--- src/rtl/strange_bank_pkg.sv ---
// Shared types and seven-segment helpers for the strange_device_bank digit bank.
package strange_bank_pkg;

  typedef enum logic [0:0] {
    ST_RUNNING = 1'b0,
    ST_LOCKED  = 1'b1
  } bank_state_t;

  localparam logic [6:0] SEG_BLANK = 7'h7F;

  // gfedcba, active-low; out-of-range values render blank
  function automatic logic [6:0] seg_encode(input logic [3:0] value);
    case (value)
      4'd0:    seg_encode = 7'b1000000;
      4'd1:    seg_encode = 7'b1111001;
      4'd2:    seg_encode = 7'b0100100;
      4'd3:    seg_encode = 7'b0110000;
      4'd4:    seg_encode = 7'b0011001;
      4'd5:    seg_encode = 7'b0010010;
      4'd6:    seg_encode = 7'b0000010;
      4'd7:    seg_encode = 7'b1111000;
      4'd8:    seg_encode = 7'b0000000;
      4'd9:    seg_encode = 7'b0010000;
      default: seg_encode = SEG_BLANK;
    endcase
  endfunction

endpackage

--- src/rtl/bank_channel.sv ---
// One digit channel: history ring, live/history mode, read pointer and segment output.
module bank_channel
  import strange_bank_pkg::*;
#(
  parameter int HISTORY_DEPTH = 4
) (
  input  logic       clk,
  input  logic       rst,
  input  logic       load,
  input  logic       change,
  input  logic       mode_toggle,
  input  logic [3:0] value,
  input  logic       force_live,
  output logic [6:0] seg,
  output logic       mode,
  output logic       valid,
  output logic       full,
  output logic [3:0] shown
);

  localparam int PW = (HISTORY_DEPTH > 1) ? $clog2(HISTORY_DEPTH) : 1;
  localparam int CW = $clog2(HISTORY_DEPTH + 1);
  localparam logic [PW-1:0] LAST = PW'(HISTORY_DEPTH - 1);
  localparam logic [CW-1:0] DEPTH_C = CW'(HISTORY_DEPTH);

  logic [3:0]    ring [HISTORY_DEPTH];
  logic [PW-1:0] wr, rd, newest, oldest, rd_older;
  logic [CW-1:0] count;
  logic [3:0]    cur;

  always_comb begin
    newest   = (wr == '0) ? LAST : wr - PW'(1);
    oldest   = PW'((int'(wr) + HISTORY_DEPTH - int'(count)) % HISTORY_DEPTH);
    // Stepping past the oldest valid entry wraps to the newest one
    if (rd == oldest)   rd_older = newest;
    else if (rd == '0)  rd_older = LAST;
    else                rd_older = rd - PW'(1);
  end

  always_ff @(posedge clk or negedge rst) begin
    if (!rst) begin
      for (int unsigned i = 0; i < HISTORY_DEPTH; i++) ring[i] <= '0;
      wr    <= '0;
      rd    <= '0;
      count <= '0;
      cur   <= '0;
      mode  <= 1'b0;
    end else begin
      if (load) begin
        ring[wr] <= value;
        wr       <= (wr == LAST) ? '0 : wr + PW'(1);
        cur      <= value;
        if (count != DEPTH_C) count <= count + CW'(1);
      end
      if (force_live) begin
        mode <= 1'b0;
      end else if (mode_toggle) begin
        mode <= ~mode;
        // A same-cycle load is the newest entry, and it lands at wr
        if (!mode) rd <= load ? wr : newest;
      end else if (change && mode && count != '0) begin
        rd <= rd_older;
      end
    end
  end

  assign shown = mode ? ring[rd] : cur;
  assign valid = (count != '0);
  assign full  = (count == DEPTH_C);
  assign seg   = valid ? seg_encode(shown) : SEG_BLANK;

endmodule

--- src/rtl/rising_edge_detector.sv ---
// One-cycle pulse on the first clock edge that sees a button high after it was low.
module rising_edge_detector (
  input  logic clk,
  input  logic rst,
  input  logic din,
  output logic pulse
);

  logic prev;

  // Resets to 1 so a button already held when reset releases yields no event
  always_ff @(posedge clk or negedge rst) begin
    if (!rst) prev <= 1'b1;
    else      prev <= din;
  end

  assign pulse = din & ~prev;

endmodule

--- src/rtl/strange_device_bank.sv ---
// N-channel digit bank with lock detection; define LOCK_TIMEOUT_EN to add auto-unlock
// after LOCK_TIMEOUT_CYCLES cycles in LOCKED.
module strange_device_bank
  import strange_bank_pkg::*;
#(
  parameter int CHANNEL_NUM         = 4,
  parameter int SEL_WIDTH           = 2,
  parameter int DIGIT_NUM           = 7,
  parameter int HISTORY_DEPTH       = 4,
  parameter int LOCK_TIMEOUT_CYCLES = 1000
) (
  input  logic                     clk,
  input  logic                     rst,
  input  logic [SEL_WIDTH-1:0]     channel_choice,
  input  logic [DIGIT_NUM-1:0]     digit_choice,
  input  logic                     digit_load,
  input  logic                     digit_change,
  input  logic                     mode_change,
  input  logic                     unlock,
  output logic [CHANNEL_NUM*8-1:0] displays_flattened,
  output logic                     digit_load_indicator,
  output logic                     locked
);

  bank_state_t state;
  logic load_ev, change_ev, mode_ev, unlock_ev;
  logic sel_valid, accept, lock_cond, release_lock, timeout_hit, digit_found;
  logic [3:0] value;
  logic [CHANNEL_NUM-1:0] ch_mode, ch_valid, ch_full;
  logic [3:0] ch_shown [CHANNEL_NUM];
  logic [6:0] ch_seg   [CHANNEL_NUM];

  rising_edge_detector u_red_load   (.clk(clk), .rst(rst), .din(digit_load),   .pulse(load_ev));
  rising_edge_detector u_red_change (.clk(clk), .rst(rst), .din(digit_change), .pulse(change_ev));
  rising_edge_detector u_red_mode   (.clk(clk), .rst(rst), .din(mode_change),  .pulse(mode_ev));
  rising_edge_detector u_red_unlock (.clk(clk), .rst(rst), .din(unlock),       .pulse(unlock_ev));

  always_comb begin
    value       = '0;
    digit_found = 1'b0;
    for (int unsigned i = 0; i < DIGIT_NUM; i++) begin
      if (digit_choice[i] && !digit_found) begin
        value       = 4'(i);
        digit_found = 1'b1;
      end
    end
  end

  always_comb begin
    lock_cond = 1'b1;
    for (int unsigned j = 0; j < CHANNEL_NUM; j++) begin
      if (!ch_mode[j] || !ch_valid[j] || ch_shown[j] != ch_shown[0]) lock_cond = 1'b0;
    end
  end

  assign sel_valid = int'(channel_choice) < CHANNEL_NUM;
  // Lock takes priority: events seen while lock_cond holds are dropped
  assign accept    = (state == ST_RUNNING) && !lock_cond;

`ifdef LOCK_TIMEOUT_EN
  localparam int TW = (LOCK_TIMEOUT_CYCLES > 1) ? $clog2(LOCK_TIMEOUT_CYCLES) : 1;
  logic [TW-1:0] lock_cnt;

  always_ff @(posedge clk or negedge rst) begin
    if (!rst)                                     lock_cnt <= '0;
    else if (state != ST_LOCKED || release_lock)  lock_cnt <= '0;
    else                                          lock_cnt <= lock_cnt + TW'(1);
  end

  assign timeout_hit = (state == ST_LOCKED) && (lock_cnt == TW'(LOCK_TIMEOUT_CYCLES - 1));
`else
  assign timeout_hit = 1'b0;
`endif

  assign release_lock = (state == ST_LOCKED) && (unlock_ev || timeout_hit);

  always_ff @(posedge clk or negedge rst) begin
    if (!rst) begin
      state <= ST_RUNNING;
    end else begin
      case (state)
        ST_RUNNING: if (lock_cond)    state <= ST_LOCKED;
        ST_LOCKED:  if (release_lock) state <= ST_RUNNING;
        default:                      state <= ST_RUNNING;
      endcase
    end
  end

  for (genvar j = 0; j < CHANNEL_NUM; j++) begin : g_ch
    logic hit;
    assign hit = sel_valid && (channel_choice == SEL_WIDTH'(j));

    bank_channel #(.HISTORY_DEPTH(HISTORY_DEPTH)) u_channel (
      .clk        (clk),
      .rst        (rst),
      .load       (accept && hit && load_ev && digit_found),
      .change     (accept && hit && change_ev),
      .mode_toggle(accept && hit && mode_ev),
      .value      (value),
      .force_live (release_lock),
      .seg        (ch_seg[j]),
      .mode       (ch_mode[j]),
      .valid      (ch_valid[j]),
      .full       (ch_full[j]),
      .shown      (ch_shown[j])
    );

    assign displays_flattened[8*j +: 8] = {~(hit && state == ST_RUNNING), ch_seg[j]};
  end

  always_comb begin
    digit_load_indicator = 1'b0;
    for (int unsigned j = 0; j < CHANNEL_NUM; j++) begin
      if (sel_valid && channel_choice == SEL_WIDTH'(j) && ch_full[j]) digit_load_indicator = 1'b1;
    end
  end

  assign locked = (state == ST_LOCKED);

endmodule
--- config.mk ---
export PLATFORM = asap7
export DESIGN_NAME = strange_device_bank
export DESIGN_NICKNAME = d
export VERILOG_FILES = /design/src/rtl/strange_bank_pkg.sv /design/src/rtl/bank_channel.sv /design/src/rtl/rising_edge_detector.sv /design/src/rtl/strange_device_bank.sv
export SDC_FILE = /design/constraint.sdc
export NUM_CORES = 1
export LEC_CHECK = 0
export CAP_MARGIN = 25
export CORE_ASPECT_RATIO = 0.7
export CORE_MARGIN = 1
export CORE_UTILIZATION = 40
export CORNER = BC
export DETAILED_ROUTE_END_ITERATION = 10
export DONT_BUFFER_PORTS = 1
export PLACE_DENSITY = 0.57
export SLEW_MARGIN = 5
export SYNTH_ARGS = -nofsm -noshare
export SYNTH_HDL_FRONTEND = slang
export SYNTH_HIERARCHICAL = 1
export SYNTH_MINIMUM_KEEP_SIZE = 0
export SYNTH_SLANG_ARGS = --single-unit
--- constraint.sdc ---
# times in ps, capacitances in fF
create_clock -name clk -period 529 [get_ports clk]
set_input_delay 26.45 -clock clk [delete_from_list [all_inputs] [get_ports clk]]
set_output_delay 26.45 -clock clk [all_outputs]
set_load 0.5 [all_outputs]
**Word level (Yosys, flattened, before mapping)**

Memories as Yosys holds them, arrays and structs flattened.
Index checks and enable logic that the tools add are counted.

- Bits in registers: 117
- Latch bits: 0
- Memory bits (writable): 0
- Memory bits (read-only): 448
- Input port bits: 15
- Output and inout bits: 34
- Word-level logic and storage cells: 328
- Memories: 4

- Add/subtract/negate cells: 24
- Multipliers: 0
- Div/mod/pow operators: 0
- Order comparisons: 12
- Eq/ne operators: 26
- Shift-type cells: 0
- Mux-type cells: 96
- Bitwise logic cells: 26
- Reductions and logical operators: 99

Memories:

| name | words | bits a word | read ports | clocked after memory_dff | wr ports | RTL line | source |
|---|---|---|---|---|---|---|---|
| (no name shown) | 16 | 7 | 1 | 0 | 0 | strange_bank_pkg.sv:13 | `case (value)` |
| (no name shown) | 16 | 7 | 1 | 0 | 0 | strange_bank_pkg.sv:13 |  |
| (no name shown) | 16 | 7 | 1 | 0 | 0 | strange_bank_pkg.sv:13 |  |
| (no name shown) | 16 | 7 | 1 | 0 | 0 | strange_bank_pkg.sv:13 |  |

Operator list:

| operator | count |
|---|---|
| 4-bit 2-to-1 mux | 19 |
| 2-bit 2-to-1 mux | 34 |
| 16-bit bitwise mux | 4 |
| 1-bit logical AND | 48 |
| 4-bit binary-select mux with 2-bit select | 4 |
| 4-bit demux with 2-bit select | 4 |
| 7-bit 2-to-1 mux | 4 |
| 1-bit 2-to-1 mux | 26 |
| 3-bit >= comparator, second input constant | 8 |
| 2-bit NOT with 3-bit output | 8 |
| 2-bit logical NOT | 9 |
| 2-bit by 1-bit adder with 2-bit output, second input constant | 8 |
| 2-bit nonzero test | 8 |
| 2-bit by 1-bit subtractor with 2-bit output, second input constant | 8 |
| 1-bit logical NOT | 15 |
| 1-bit NOT | 14 |
| 3-bit by 1-bit adder with 3-bit output, second input constant | 4 |
| 2-bit equality test, second input constant | 6 |
| 3-bit equality test, second input constant | 4 |
| 3-bit by 1-bit less-than comparator with 1-bit output, second input constant | 4 |
| 3-bit != test, second input constant | 4 |
| 4-bit != test | 3 |
| 3-bit AND reduction | 4 |
| 3-bit nonzero test | 4 |
| 8 further kinds | 29 |

**Logic depth before layout (Yosys ltp)**

Gate-level depths: netlist of run 1.

- Depth after elaboration: 23
- Mapped depth: 18
- Mapped depth without buffers: 14

**Hierarchy**

Netlist of run 1, hierarchy kept.

Modules (own cells, without submodules):

| module | times used | cells an instance | area an instance (µm²) | sequential area each (µm²) |
|---|---|---|---|---|
| bank_channel at g_ch[0].u_channel | 1 | 192 | 26.711 | 10.614 |
| bank_channel at g_ch[3].u_channel | 1 | 195 | 26.681 | 10.614 |
| bank_channel at g_ch[2].u_channel | 1 | 191 | 26.434 | 10.614 |
| bank_channel at g_ch[1].u_channel | 1 | 189 | 26.273 | 10.614 |
| strange_device_bank | 1 | 77 | 7.465 | 0.379 |
| rising_edge_detector | 4 | 3 | 0.569 | 0.379 |

**Worst setup path before layout of run 1**

No wires, ideal clock.

- Path kind: register to register
- From: register g_ch[3].u_channel.rd[1]
- To: register g_ch[3].u_channel.rd[1]
- Setup time: 15.3 ps
- Arrival: 393.7 ps
- Data required time: 513.7 ps
- Setup slack: 120.0 ps
- Cell stages (with the launch flop): 18
- Path buffers: 4
- Clock period less this slack: 409.0 ps
- Cells stage by stage: DFFASRHQNx1 -> BUFx3 -> NAND2x1 -> OA211x2 -> OA31x2 -> BUFx3 -> OR3x1 -> AO222x2 -> OR5x1 -> BUFx6f -> AND3x2 -> BUFx2 -> XOR2x2 -> NOR2x1 -> NAND2x1 -> NOR2x1 -> OA211x2 -> AOI211x1

RTL lines:

| what | RTL line | source |
|---|---|---|
| start, declared | bank_channel.sv:27 | `logic [PW-1:0] wr, rd, newest, oldest, rd_older;` |
| start signal, assigned | bank_channel.sv:60 | `if (!mode) rd <= load ? wr : newest;` |
| start signal, assigned | bank_channel.sv:62 | `rd <= rd_older;` |

==> results of run 1 <==
tightest hold or removal path: cells and delay by family:
kind	cells	cell delay [ps]
AND/OR/NAND/NOR	2	26
AO/OA/AOI/OAI	2	24
per-layer routing:
layer  vias to the layer above  wire length, um
M7                           -                0
M5                           0               40
M3                         426             1030
M6                           0                0
M1                        2969                -
M2                        4533             1160
M4                          43              243
worst max-delay path by stage:
stage                     slack, ps                                  end  depth (start not counted)
final                            57  g_ch[1].u_channel/rd[1]$_DFFE_PN0P_                         13
after global routing             40  g_ch[1].u_channel/rd[1]$_DFFE_PN0P_                         13
after CTS                        63  g_ch[1].u_channel/rd[1]$_DFFE_PN0P_                         13
after detailed placement         67  g_ch[1].u_channel/rd[1]$_DFFE_PN0P_                         12
after global placement           72  g_ch[1].u_channel/rd[1]$_DFFE_PN0P_                         13
after floorplan                 120  g_ch[3].u_channel/rd[1]$_DFFE_PN0P_                         17
cells in the final DEF (no fill, tap or decap), types with 5 or more instances in the layout:
cell type,netlist,routed
BUFx10,0,16
NOR2x1,79,79
AND3x1,43,43
OR3x1,24,24
AO21x1,131,131
XNOR2x2,27,27
INVx3,2,5
INVx2,11,11
BUFx8,0,7
BUFx2,33,30
INVx1,70,70
AOI221x1,8,8
OR3x2,5,5
TIELOx1,1,20
BUFx3,7,5
AND4x1,6,6
XOR2x2,15,15
TIEHIx1,9,117
AND2x2,37,37
AND2x4,8,8
OR2x2,21,21
AOI21x1,13,13
AND3x2,9,9
OA21x2,12,12
AO221x1,7,7
NAND2x1,44,44
OA211x2,23,23
OAI21x1,22,22
DFFASRHQNx1,117,117
metrics by stage:
step	area, um^2	hold slack [ps]
after floorplan	121	0.658
after global placement	119	16.6
after detailed placement	119	16.6
after CTS	126	0.00180
after global routing	126	1.29
final	126	4.97
power by group:
| group | internal [W] | total (W) | switching, W |
|---|---|---|---|
| clock | 0.000239 | 0.000377 | 0.000138 |
| combinational | 0.000707 | 0.00133 | 0.000623 |
| sequential | 0.000516 | 0.000710 | 0.000194 |
| total | 0.00146 | 0.00242 | 0.000955 |
cell families after synthesis:
family	count (synthesis)
compound gates	239
other cells	10
simple gates	302
xor+xnor	43
flops	117
buf+inv	145
sequential cells by signal, summed over array words and instances, names as in the netlist, 4 cells and up:
signal	flops
g_ch.u_channel/rd	8
g_ch.u_channel/wr	8
g_ch.u_channel/mode	4
g_ch.u_channel/ring	64
g_ch.u_channel/count	12
g_ch.u_channel/cur	16
area by class of cell:
cell class	instances	area, um^2
Clock inverter	3	0.219
Tie cell	137	5.99
Inverter	86	4.11
Fill cell	1442	159
Timing Repair Buffer	35	2.87
Clock buffer	26	4.64
Tap cell	104	3.03
Sequential cell	117	44.4
Multi-Input combinational cell	584	61.0
repair_timing:
item / 4_1_cts / 5_1_grt
endpoints found under the hold margin: 140 / 0
endpoints found under the setup margin: 0 / 0
hold buffers: 28 / 0
==> results.sh, run 1 <==
export IMPL_status="complete, no violations"
export IMPL_required_ps=577
export IMPL_finalMaxSlewViolations=0
export IMPL_synth_most_common_cell="AO21x1"
export IMPL_hold_start="channel_choice[0]"
export IMPL_synth_area_leaders="DFFASRHQNx1, AO21x1, NOR2x1"
export IMPL_first_pass_iters=4
export IMPL_rsz0062_at_grt="false"
export IMPL_p_per_area_nw_per_um2=19200
export IMPL_worst_path_buf_inv=2
export IMPL_syn_avg_cell_area_um2=0.135
export IMPL_fin_ws_ps=56.7
export IMPL_drive_gt1_share_pct=26.3
export IMPL_clock_latency_ps=64
export IMPL_ir_drop_v=0.00419
export IMPL_path_cells="OR2x2, OAI21x1, AOI221x1, INVx2, OR3x1, AO222x2, OR5x1, AND5x1, INVx1, AND2x2, XNOR2x2, AOI21x1, AO22x1"
export IMPL_busiest_layer="M2"
export IMPL_min_to="g_ch[3].u_channel/rd[1]$_DFFE_PN0P_"
export IMPL_setup_tns_final_ps=0
export IMPL_critPathSlowestCell="DFFASRHQNx1"
export IMPL_n_antenna_cell=0
export IMPL_setup_violations=0
export IMPL_synth_area_um2=116
export IMPL_clockRootBuffer="BUFx4"
export IMPL_ant_nets=0
export IMPL_max_freq_ghz=2.12
export IMPL_synth_largest_area_cell="DFFASRHQNx1"
export IMPL_grt_max_degree=84
export IMPL_grt_remaining_overflow=0
export IMPL_grt_pass1_vias=6771
export IMPL_fin_nets=993
export IMPL_cp_data_arrival_time_ps=520
export IMPL_rows=52
export IMPL_place_gp_congestion=0.557
export IMPL_yosysSeqAreaShare_pct=38.3
export IMPL_drv_cap=0
export IMPL_syn_inst=856
export IMPL_cts_setup_buffers=0
export IMPL_reg2reg_depth=13
export IMPL_synth_comb_area_leader="simple AND/OR/NAND/NOR gates"
export IMPL_vias_per_cell=7.30
export IMPL_ys_top_cells_by_count="AO21x1, DFFASRHQNx1, NOR2x1"
export IMPL_finalWirelength_um=2480
export IMPL_synth_xor_area_share_pct=5.97
export IMPL_p_total_w=0.00242
export IMPL_grt_pass1_wl_um=3810
export IMPL_fin_util_pct=44.3
export IMPL_wl_per_cell_um=2.27
export IMPL_die_height_um=16.2
export IMPL_period_share_pct=89.3
export IMPL_cts_sinks=117
export IMPL_coreArea_um2=285
export IMPL_grt_usage_pct=8.46
export IMPL_hold_viol_final=0
export IMPL_slowest_delay_ps=83
export IMPL_stdcell_count=1092
export IMPL_min_path_cells=4
export IMPL_async_reset_ff_share_pct=100
export IMPL_finalCriticalPeriod_ps=472
export IMPL_clock_skew_final_ps=4.50
export IMPL_syn2layout_area_growth_pct=8.96
export IMPL_worstHoldPathType="input pin to flop"
export IMPL_cp_start_kind="flop"
export IMPL_worstMarginPinSlew_ps=215
export IMPL_synth_seq_cells=117
export IMPL_cp_top_family="simple AND/OR/NAND/NOR gates"
export IMPL_ios=49
export IMPL_cts_inserted_buffers=17
export IMPL_yosysWarnings=40
export IMPL_synth_top_cell_area_share_pct=38.3
export IMPL_place_ws_ps=66.9
export IMPL_slew_headroom_pct=32.8
export IMPL_hpwl_um=1750
export IMPL_cts_tree="built"
export IMPL_drtIter0Drc=194
export IMPL_endpoint_kind="flop"
export IMPL_synth_fa_ha_area_share_pct=0
export IMPL_synth_compound_area_share_pct=22.2
export IMPL_grtUsagem2_pct=22.9
export IMPL_start_util_pct=40.6
export IMPL_use_m4_pct=3.40
export IMPL_worst_r2r_endpoint="g_ch[1].u_channel/rd[1]$_DFFE_PN0P_"
export IMPL_ys_types=50
export IMPL_crit_fanout=17
export IMPL_cts_max_level=4
export IMPL_p_leak_nw=67.3
export IMPL_ys_flop_type="DFFASRHQNx1"
export IMPL_use_m3_pct=13.9
export IMPL_die_area_um2=363
export IMPL_portBuffers=0
export IMPL_die_x_um=22.3
export IMPL_yosys_area_share_simple_pct=24.5
export IMPL_vias=7971
export IMPL_drc_errors=0
export IMPL_r2r_start="g_ch[2].u_channel/rd[0]$_DFFE_PN0P_"
export IMPL_startpoint="g_ch[2].u_channel/rd[0]$_DFFE_PN0P_"
export IMPL_critPathKind="flop to flop"
export IMPL_clockBufferDepth=2
export IMPL_clk_pin_slew_ps=10
export IMPL_regToRegSetupSlack_ps=57
export IMPL_dp_cells=1035
Note: power is estimated with default switching activity, not from simulation.
==> run 2: changes to the inputs <==
--- a/config.mk
+++ b/config.mk
@@ -5,14 +5,15 @@
 export SDC_FILE = /design/constraint.sdc
 export NUM_CORES = 1
 export LEC_CHECK = 0
+export ABC_CLOCK_PERIOD_IN_PS = 529
 export CAP_MARGIN = 25
 export CORE_ASPECT_RATIO = 0.7
 export CORE_MARGIN = 1
-export CORE_UTILIZATION = 40
+export CORE_UTILIZATION = 64
 export CORNER = BC
 export DETAILED_ROUTE_END_ITERATION = 10
 export DONT_BUFFER_PORTS = 1
-export PLACE_DENSITY = 0.57
+export PLACE_DENSITY = 0.82
 export SLEW_MARGIN = 5
 export SYNTH_ARGS = -nofsm -noshare
 export SYNTH_HDL_FRONTEND = slang
==> results.sh, run 2 (same netlist as run 1, synthesis figures left out) <==
export IMPL_status="complete, no violations"
export IMPL_n_antenna_cell=0
export IMPL_critPathSlowestCell="DFFASRHQNx1"
export IMPL_finalWirelength_um=2270
export IMPL_p_comb_share_pct=54.6
export IMPL_drv_cap=0
export IMPL_ios=49
export IMPL_hold_viol_final=0
export IMPL_setup_tns_final_ps=0
export IMPL_first_pass_iters=4
export IMPL_cts_tree="built"
export IMPL_drtIter0Drc=246
export IMPL_fill_cells=963
export IMPL_grt_remaining_overflow=0
export IMPL_cts_sinks=117
export IMPL_fin_util_pct=70.7
export IMPL_grt_pass1_wl_um=3560
export IMPL_grt_usage_pct=11.6
export IMPL_hold_start="channel_choice[0]"
export IMPL_path_cells="OR2x2, OAI21x1, AOI221x1, INVx1, OR3x1, AO222x2, OR5x1, AND5x1, INVx1, AND2x2, XNOR2x2, AOI21x1, AO22x1"
export IMPL_worstHoldPathType="input pin to flop"
export IMPL_vias_per_cell=7.49
export IMPL_grt_max_degree=87
export IMPL_cts_inserted_buffers=17
export IMPL_syn2layout_area_growth_pct=8.31
export IMPL_clockRootBuffer="BUFx4"
export IMPL_rsz0062_at_grt="false"
export IMPL_p_sw_share_pct=39.8
export IMPL_vias=8006
export IMPL_clk_pin_slew_ps=11
export IMPL_ir_drop_v=0.00933
export IMPL_finalCriticalPeriod_ps=473
export IMPL_largestRegisters="g_ch.u_channel/ring (64), g_ch.u_channel/cur (16), g_ch.u_channel/count (12)"
export IMPL_dp_cells=1009
export IMPL_layout_commonest_cell="AO21x1"
export IMPL_die_area_um2=240
export IMPL_worstMarginPinSlew_ps=214
export IMPL_r2r_start="g_ch[2].u_channel/rd[0]$_DFFE_PN0P_"
export IMPL_power_switching_w=0.000961
export IMPL_max_freq_ghz=2.11
export IMPL_endpoint_kind="flop"
export IMPL_drive_gt1_share_pct=26.2
export IMPL_place_ws_ps=67.1
export IMPL_p_leak_nw=67.1
export IMPL_place_gp_congestion=0.578
export IMPL_fin_area_um2=125
export IMPL_cp_start_kind="flop"
export IMPL_required_ps=575
export IMPL_cpMostUsedCell="INVx1"
export IMPL_cp_data_arrival_time_ps=519
export IMPL_ctsHoldBuffers=28
export IMPL_crit_fanout=17
export IMPL_fin_nets=989
export IMPL_largest_register="g_ch.u_channel/ring"
export IMPL_cellInternalPower_w=0.00146
export IMPL_setup_violations=0
export IMPL_power_frac_seq_pct=29.3
export IMPL_slew_headroom_pct=33.2
export IMPL_stdcell_count=1069
export IMPL_clock_latency_ps=64
export IMPL_slowest_delay_ps=83
export IMPL_critPathKind="flop to flop"
export IMPL_grt_pass1_vias=6908
export IMPL_wl_per_cell_um=2.12
export IMPL_rows=41
export IMPL_p_per_area_nw_per_um2=19300
export IMPL_cts_max_level=4
export IMPL_period_share_pct=89.5
export IMPL_fin_ws_ps=55.8
export IMPL_finalMaxSlewViolations=0
export IMPL_coreArea_um2=178
export IMPL_drc_errors=0
export IMPL_startpoint="g_ch[2].u_channel/rd[0]$_DFFE_PN0P_"
export IMPL_largest_reg_flops=64
export IMPL_power_clock_fraction_pct=16.1
export IMPL_start_util_pct=65.2
export IMPL_die_x_um=18.1
export IMPL_cts_setup_buffers=0
export IMPL_clock_skew_final_ps=5.84
export IMPL_placed_area_um2=118
export IMPL_die_height_um=13.3
export IMPL_final_cell_mix="AO21x1, DFFASRHQNx1, TIEHIx1"
export IMPL_ant_nets=0
export IMPL_clockBufferDepth=2
export IMPL_portBuffers=0
export IMPL_hpwl_um=1600
-- run 2: layer usage --
| metal | share of wire [%] | GRT usage, % | up-vias | wire length [um] |
|---|---|---|---|---|
| M7 | 0 | 0 | - | 0 |
| M6 | 0 | 0 | 0 | 0 |
| M5 | 1.7 | 2.46 | 0 | 39 |
| M4 | 15 | 3.81 | 49 | 348 |
| M3 | 44 | 19.9 | 610 | 994 |
| M2 | 39 | 31.9 | 4383 | 884 |
| M1 | - | - | 2964 | - |
-- run 2: final timing paths --
kind                                                         end  slack [ps]  depth (start not counted)
max                          g_ch[2].u_channel/rd[1]$_DFFE_PN0P_          56                         13
min                          g_ch[1].u_channel/rd[1]$_DFFE_PN0P_           4                          3
max reg2reg                  g_ch[2].u_channel/rd[1]$_DFFE_PN0P_          56                         13
min reg2reg                g_ch[3].u_channel/ring[2]$_DFFE_PN0P_          49                          2
max in group asynchronous            u_red_unlock/prev$_DFF_PN1_         419                          4
min in group asynchronous  g_ch[2].u_channel/ring[2]$_DFFE_PN0P_           7                          4
-- run 2: cell type report --
type	count	area [um^2]	area share [%]
Clock inverter	9	0.816	0.651
Sequential cell	117	44.4	35.4
Inverter	86	4.11	3.28
Timing Repair Buffer	31	2.46	1.96
Tap cell	82	2.39	1.91
Tie cell	137	5.99	4.78
Clock buffer	23	4.33	3.45
Multi-Input combinational cell	584	61.0	48.6
-- run 2: power groups by stage --
| stage | registers [W] | logic (W) | clock network, W |
|---|---|---|---|
| 6_report | 0.000708 | 0.00132 | 0.000390 |
| 3_5_place_dp | 0.000711 | 0.00131 | 0 |
| 5_1_grt | 0.000719 | 0.00138 | 0.000404 |
| 4_1_cts | 0.000707 | 0.00132 | 0.000391 |
| 2_1_floorplan | 0.000611 | 0.00137 | 0 |
| 3_3_place_gp | 0.000711 | 0.00129 | 0 |
-- run 2: critical path: cells and delay by family (launching register included) --
kind,cells,cell delay (ps)
AO/OA/AOI/OAI,5,97
XOR/XNOR,1,26
buffers and inverters,2,60
flip-flops,1,83
AND/OR/NAND/NOR,5,185
-- run 2: through the flow --
stage | total power [W] | hold slack [ps]
finish | 0.00242 | 4.13
global route | 0.00250 | 0.382
CTS | 0.00242 | 0.837
detailed placement | 0.00202 | 16.6
global placement | 0.00200 | 16.6
floorplan | 0.00198 | 0.658
==> run 3: changes to the inputs <==
--- a/config.mk
+++ b/config.mk
@@ -13,7 +13,8 @@
 export CORNER = BC
 export DETAILED_ROUTE_END_ITERATION = 10
 export DONT_BUFFER_PORTS = 1
-export PLACE_DENSITY = 0.82
+export PLACE_DENSITY_LB_ADDON = 0.25
+export REMOVE_ABC_BUFFERS = 1
 export SLEW_MARGIN = 5
 export SYNTH_ARGS = -nofsm -noshare
 export SYNTH_HDL_FRONTEND = slang
==> results.sh, run 3 (same netlist as run 1, synthesis figures left out) <==
export IMPL_status="complete, no violations"
export IMPL_power_frac_seq_pct=29.4
export IMPL_vias_per_cell=7.48
export IMPL_die_area_um2=240
export IMPL_drv_cap=0
export IMPL_power_clock_fraction_pct=16.1
export IMPL_ctsHoldBuffers=26
export IMPL_clockRootBuffer="BUFx4"
export IMPL_grt_pass1_wl_um=3560
export IMPL_p_comb_share_pct=54.4
export IMPL_drtIter0Drc=264
export IMPL_cts_max_level=4
export IMPL_syn2layout_area_growth_pct=8.32
export IMPL_critPathKind="flop to flop"
export IMPL_startpoint="g_ch[2].u_channel/rd[0]$_DFFE_PN0P_"
export IMPL_largest_register="g_ch.u_channel/ring"
export IMPL_fin_nets=989
export IMPL_clock_skew_final_ps=5.13
export IMPL_hold_viol_final=0
export IMPL_power_switching_w=0.000957
export IMPL_start_util_pct=65.2
export IMPL_ios=49
export IMPL_wl_per_cell_um=2.11
export IMPL_place_gp_congestion=0.580
export IMPL_drc_errors=0
export IMPL_dp_cells=1010
export IMPL_m2_length_um=872
export IMPL_cp_data_arrival_time_ps=513
export IMPL_setup_tns_final_ps=0
export IMPL_setup_violations=0
export IMPL_crit_fanout=17
export IMPL_layout_commonest_cell="AO21x1"
export IMPL_cellInternalPower_w=0.00146
export IMPL_clock_latency_ps=63
export IMPL_first_pass_iters=4
export IMPL_grt_remaining_overflow=0
export IMPL_finalMaxSlewViolations=0
export IMPL_worst_r2r_endpoint="g_ch[2].u_channel/rd[1]$_DFFE_PN0P_"
export IMPL_rsz0062_at_grt="false"
export IMPL_worstHoldPathType="input pin to flop"
export IMPL_reg2reg_depth=13
export IMPL_fin_util_pct=70.7
export IMPL_finalWirelength_um=2260
export IMPL_die_x_um=18.1
export IMPL_multi_input_area_um2=61.0
export IMPL_endpoint_kind="flop"
export IMPL_largestRegisters="g_ch.u_channel/ring (64), g_ch.u_channel/cur (16), g_ch.u_channel/count (12)"
export IMPL_seq_area_um2=44.4
export IMPL_wl_m4_um=364
export IMPL_p_leak_nw=67.2
export IMPL_hpwl_um=1570
export IMPL_stdcell_count=1069
export IMPL_coreArea_um2=178
export IMPL_rows=41
export IMPL_grt_max_degree=78
export IMPL_place_ws_ps=69.2
export IMPL_final_cell_mix="AO21x1, DFFASRHQNx1, TIEHIx1"
export IMPL_grt_pass1_vias=6901
export IMPL_period_share_pct=88.2
export IMPL_p_sw_share_pct=39.6
export IMPL_clk_pin_slew_ps=11
export IMPL_p_per_area_nw_per_um2=19200
export IMPL_r2r_start="g_ch[2].u_channel/rd[0]$_DFFE_PN0P_"
export IMPL_largest_reg_flops=64
export IMPL_slew_headroom_pct=54.5
export IMPL_fill_cells=906
export IMPL_drive_gt1_share_pct=26.2
export IMPL_grt_usage_pct=11.5
export IMPL_dr_wl_m3_um=985
export IMPL_cts_sinks=117
export IMPL_ant_nets=0
export IMPL_clockBufferDepth=2
export IMPL_die_height_um=13.3
export IMPL_endpoint="g_ch[2].u_channel/rd[1]$_DFFE_PN0P_"
export IMPL_portBuffers=0
export IMPL_vias=8000
export IMPL_max_freq_ghz=2.14
export IMPL_regToRegSetupSlack_ps=62
export IMPL_ir_drop_v=0.00817
export IMPL_cts_setup_buffers=0
export IMPL_cp_start_kind="flop"
export IMPL_n_antenna_cell=0
export IMPL_p_total_w=0.00241
export IMPL_finalCriticalPeriod_ps=467
export IMPL_fin_ws_ps=62.2
export IMPL_cts_tree="built"
export IMPL_required_ps=576
export IMPL_cts_inserted_buffers=17
export IMPL_worstMarginPinSlew_ps=146
-- run 3: cell count changes in the layout (fill, tap and decap cells not counted) --
cell / before / now
BUFx3: 2 / 3
BUFx12: 2 / 3
BUFx8: 3 / 2
INVx3: 4 / 7
INVx5: 4 / 2
BUFx2: 29 / 27
-- run 3: layout make-up --
type / count / share of cell area, %
Sequential cell: 117 / 35.3
Tie cell: 137 / 4.78
Multi-Input combinational cell: 584 / 48.6
Timing Repair Buffer: 31 / 1.98
Inverter: 86 / 3.28
Clock buffer: 22 / 3.44
Tap cell: 82 / 1.91
Clock inverter: 10 / 0.662
-- run 3: per-stage QoR --
step,instance area [um^2],hold slack [ps]
2_1_floorplan,115,0.658
3_3_place_gp,118,16.6
3_5_place_dp,118,16.6
4_1_cts,125,0.111
5_1_grt,125,3.30
6_report,125,3.51
-- run 3: critical path, cell delays in order, from the launching register on --
cell         delay [ps]
DFFASRHQNx1          82
OR2x2                31
OAI21x1               9
AOI221x1             40
INVx2                18
OR3x1                24
AO222x2              29
OR5x1                53
AND5x1               52
INVx1                34
AND2x2               24
XNOR2x2              26
AOI21x1               8
AO22x1               16
-- run 3: how the worst min path moves through the flow --
stage	startpoint	endpoint	slack, ps	cells past startpoint
global route	digit_choice[6]	g_ch[3].u_channel/ring[6]$_DFFE_PN0P_	3	3
floorplan	rst	u_red_change/prev$_DFF_PN1_	0.7	0
finish	digit_choice[6]	g_ch[3].u_channel/ring[6]$_DFFE_PN0P_	4	3
global placement	unlock	u_red_unlock/prev$_DFF_PN1_	17	0
CTS	rst	g_ch[1].u_channel/ring[6]$_DFFE_PN0P_	0.1	3
detailed placement	unlock	u_red_unlock/prev$_DFF_PN1_	17	0
-- run 3: layer usage --
layer | GRT usage (%) | part of all wire [%]
M3 | 19.9 | 44
M7 | 0 | 0
M5 | 2.17 | 1.3
M4 | 4.45 | 16
M2 | 31.2 | 39
M6 | 0 | 0.089
-- run 3: power groups by stage --
stage | Clock (W) | Sequential, W | Combinational, W
after CTS | 0.000392 | 0.000710 | 0.00131
after floorplan | 0 | 0.000690 | 0.00119
after global placement | 0 | 0.000714 | 0.00129
after detailed placement | 0 | 0.000714 | 0.00130
after global routing | 0.000405 | 0.000722 | 0.00137
final | 0.000390 | 0.000711 | 0.00131
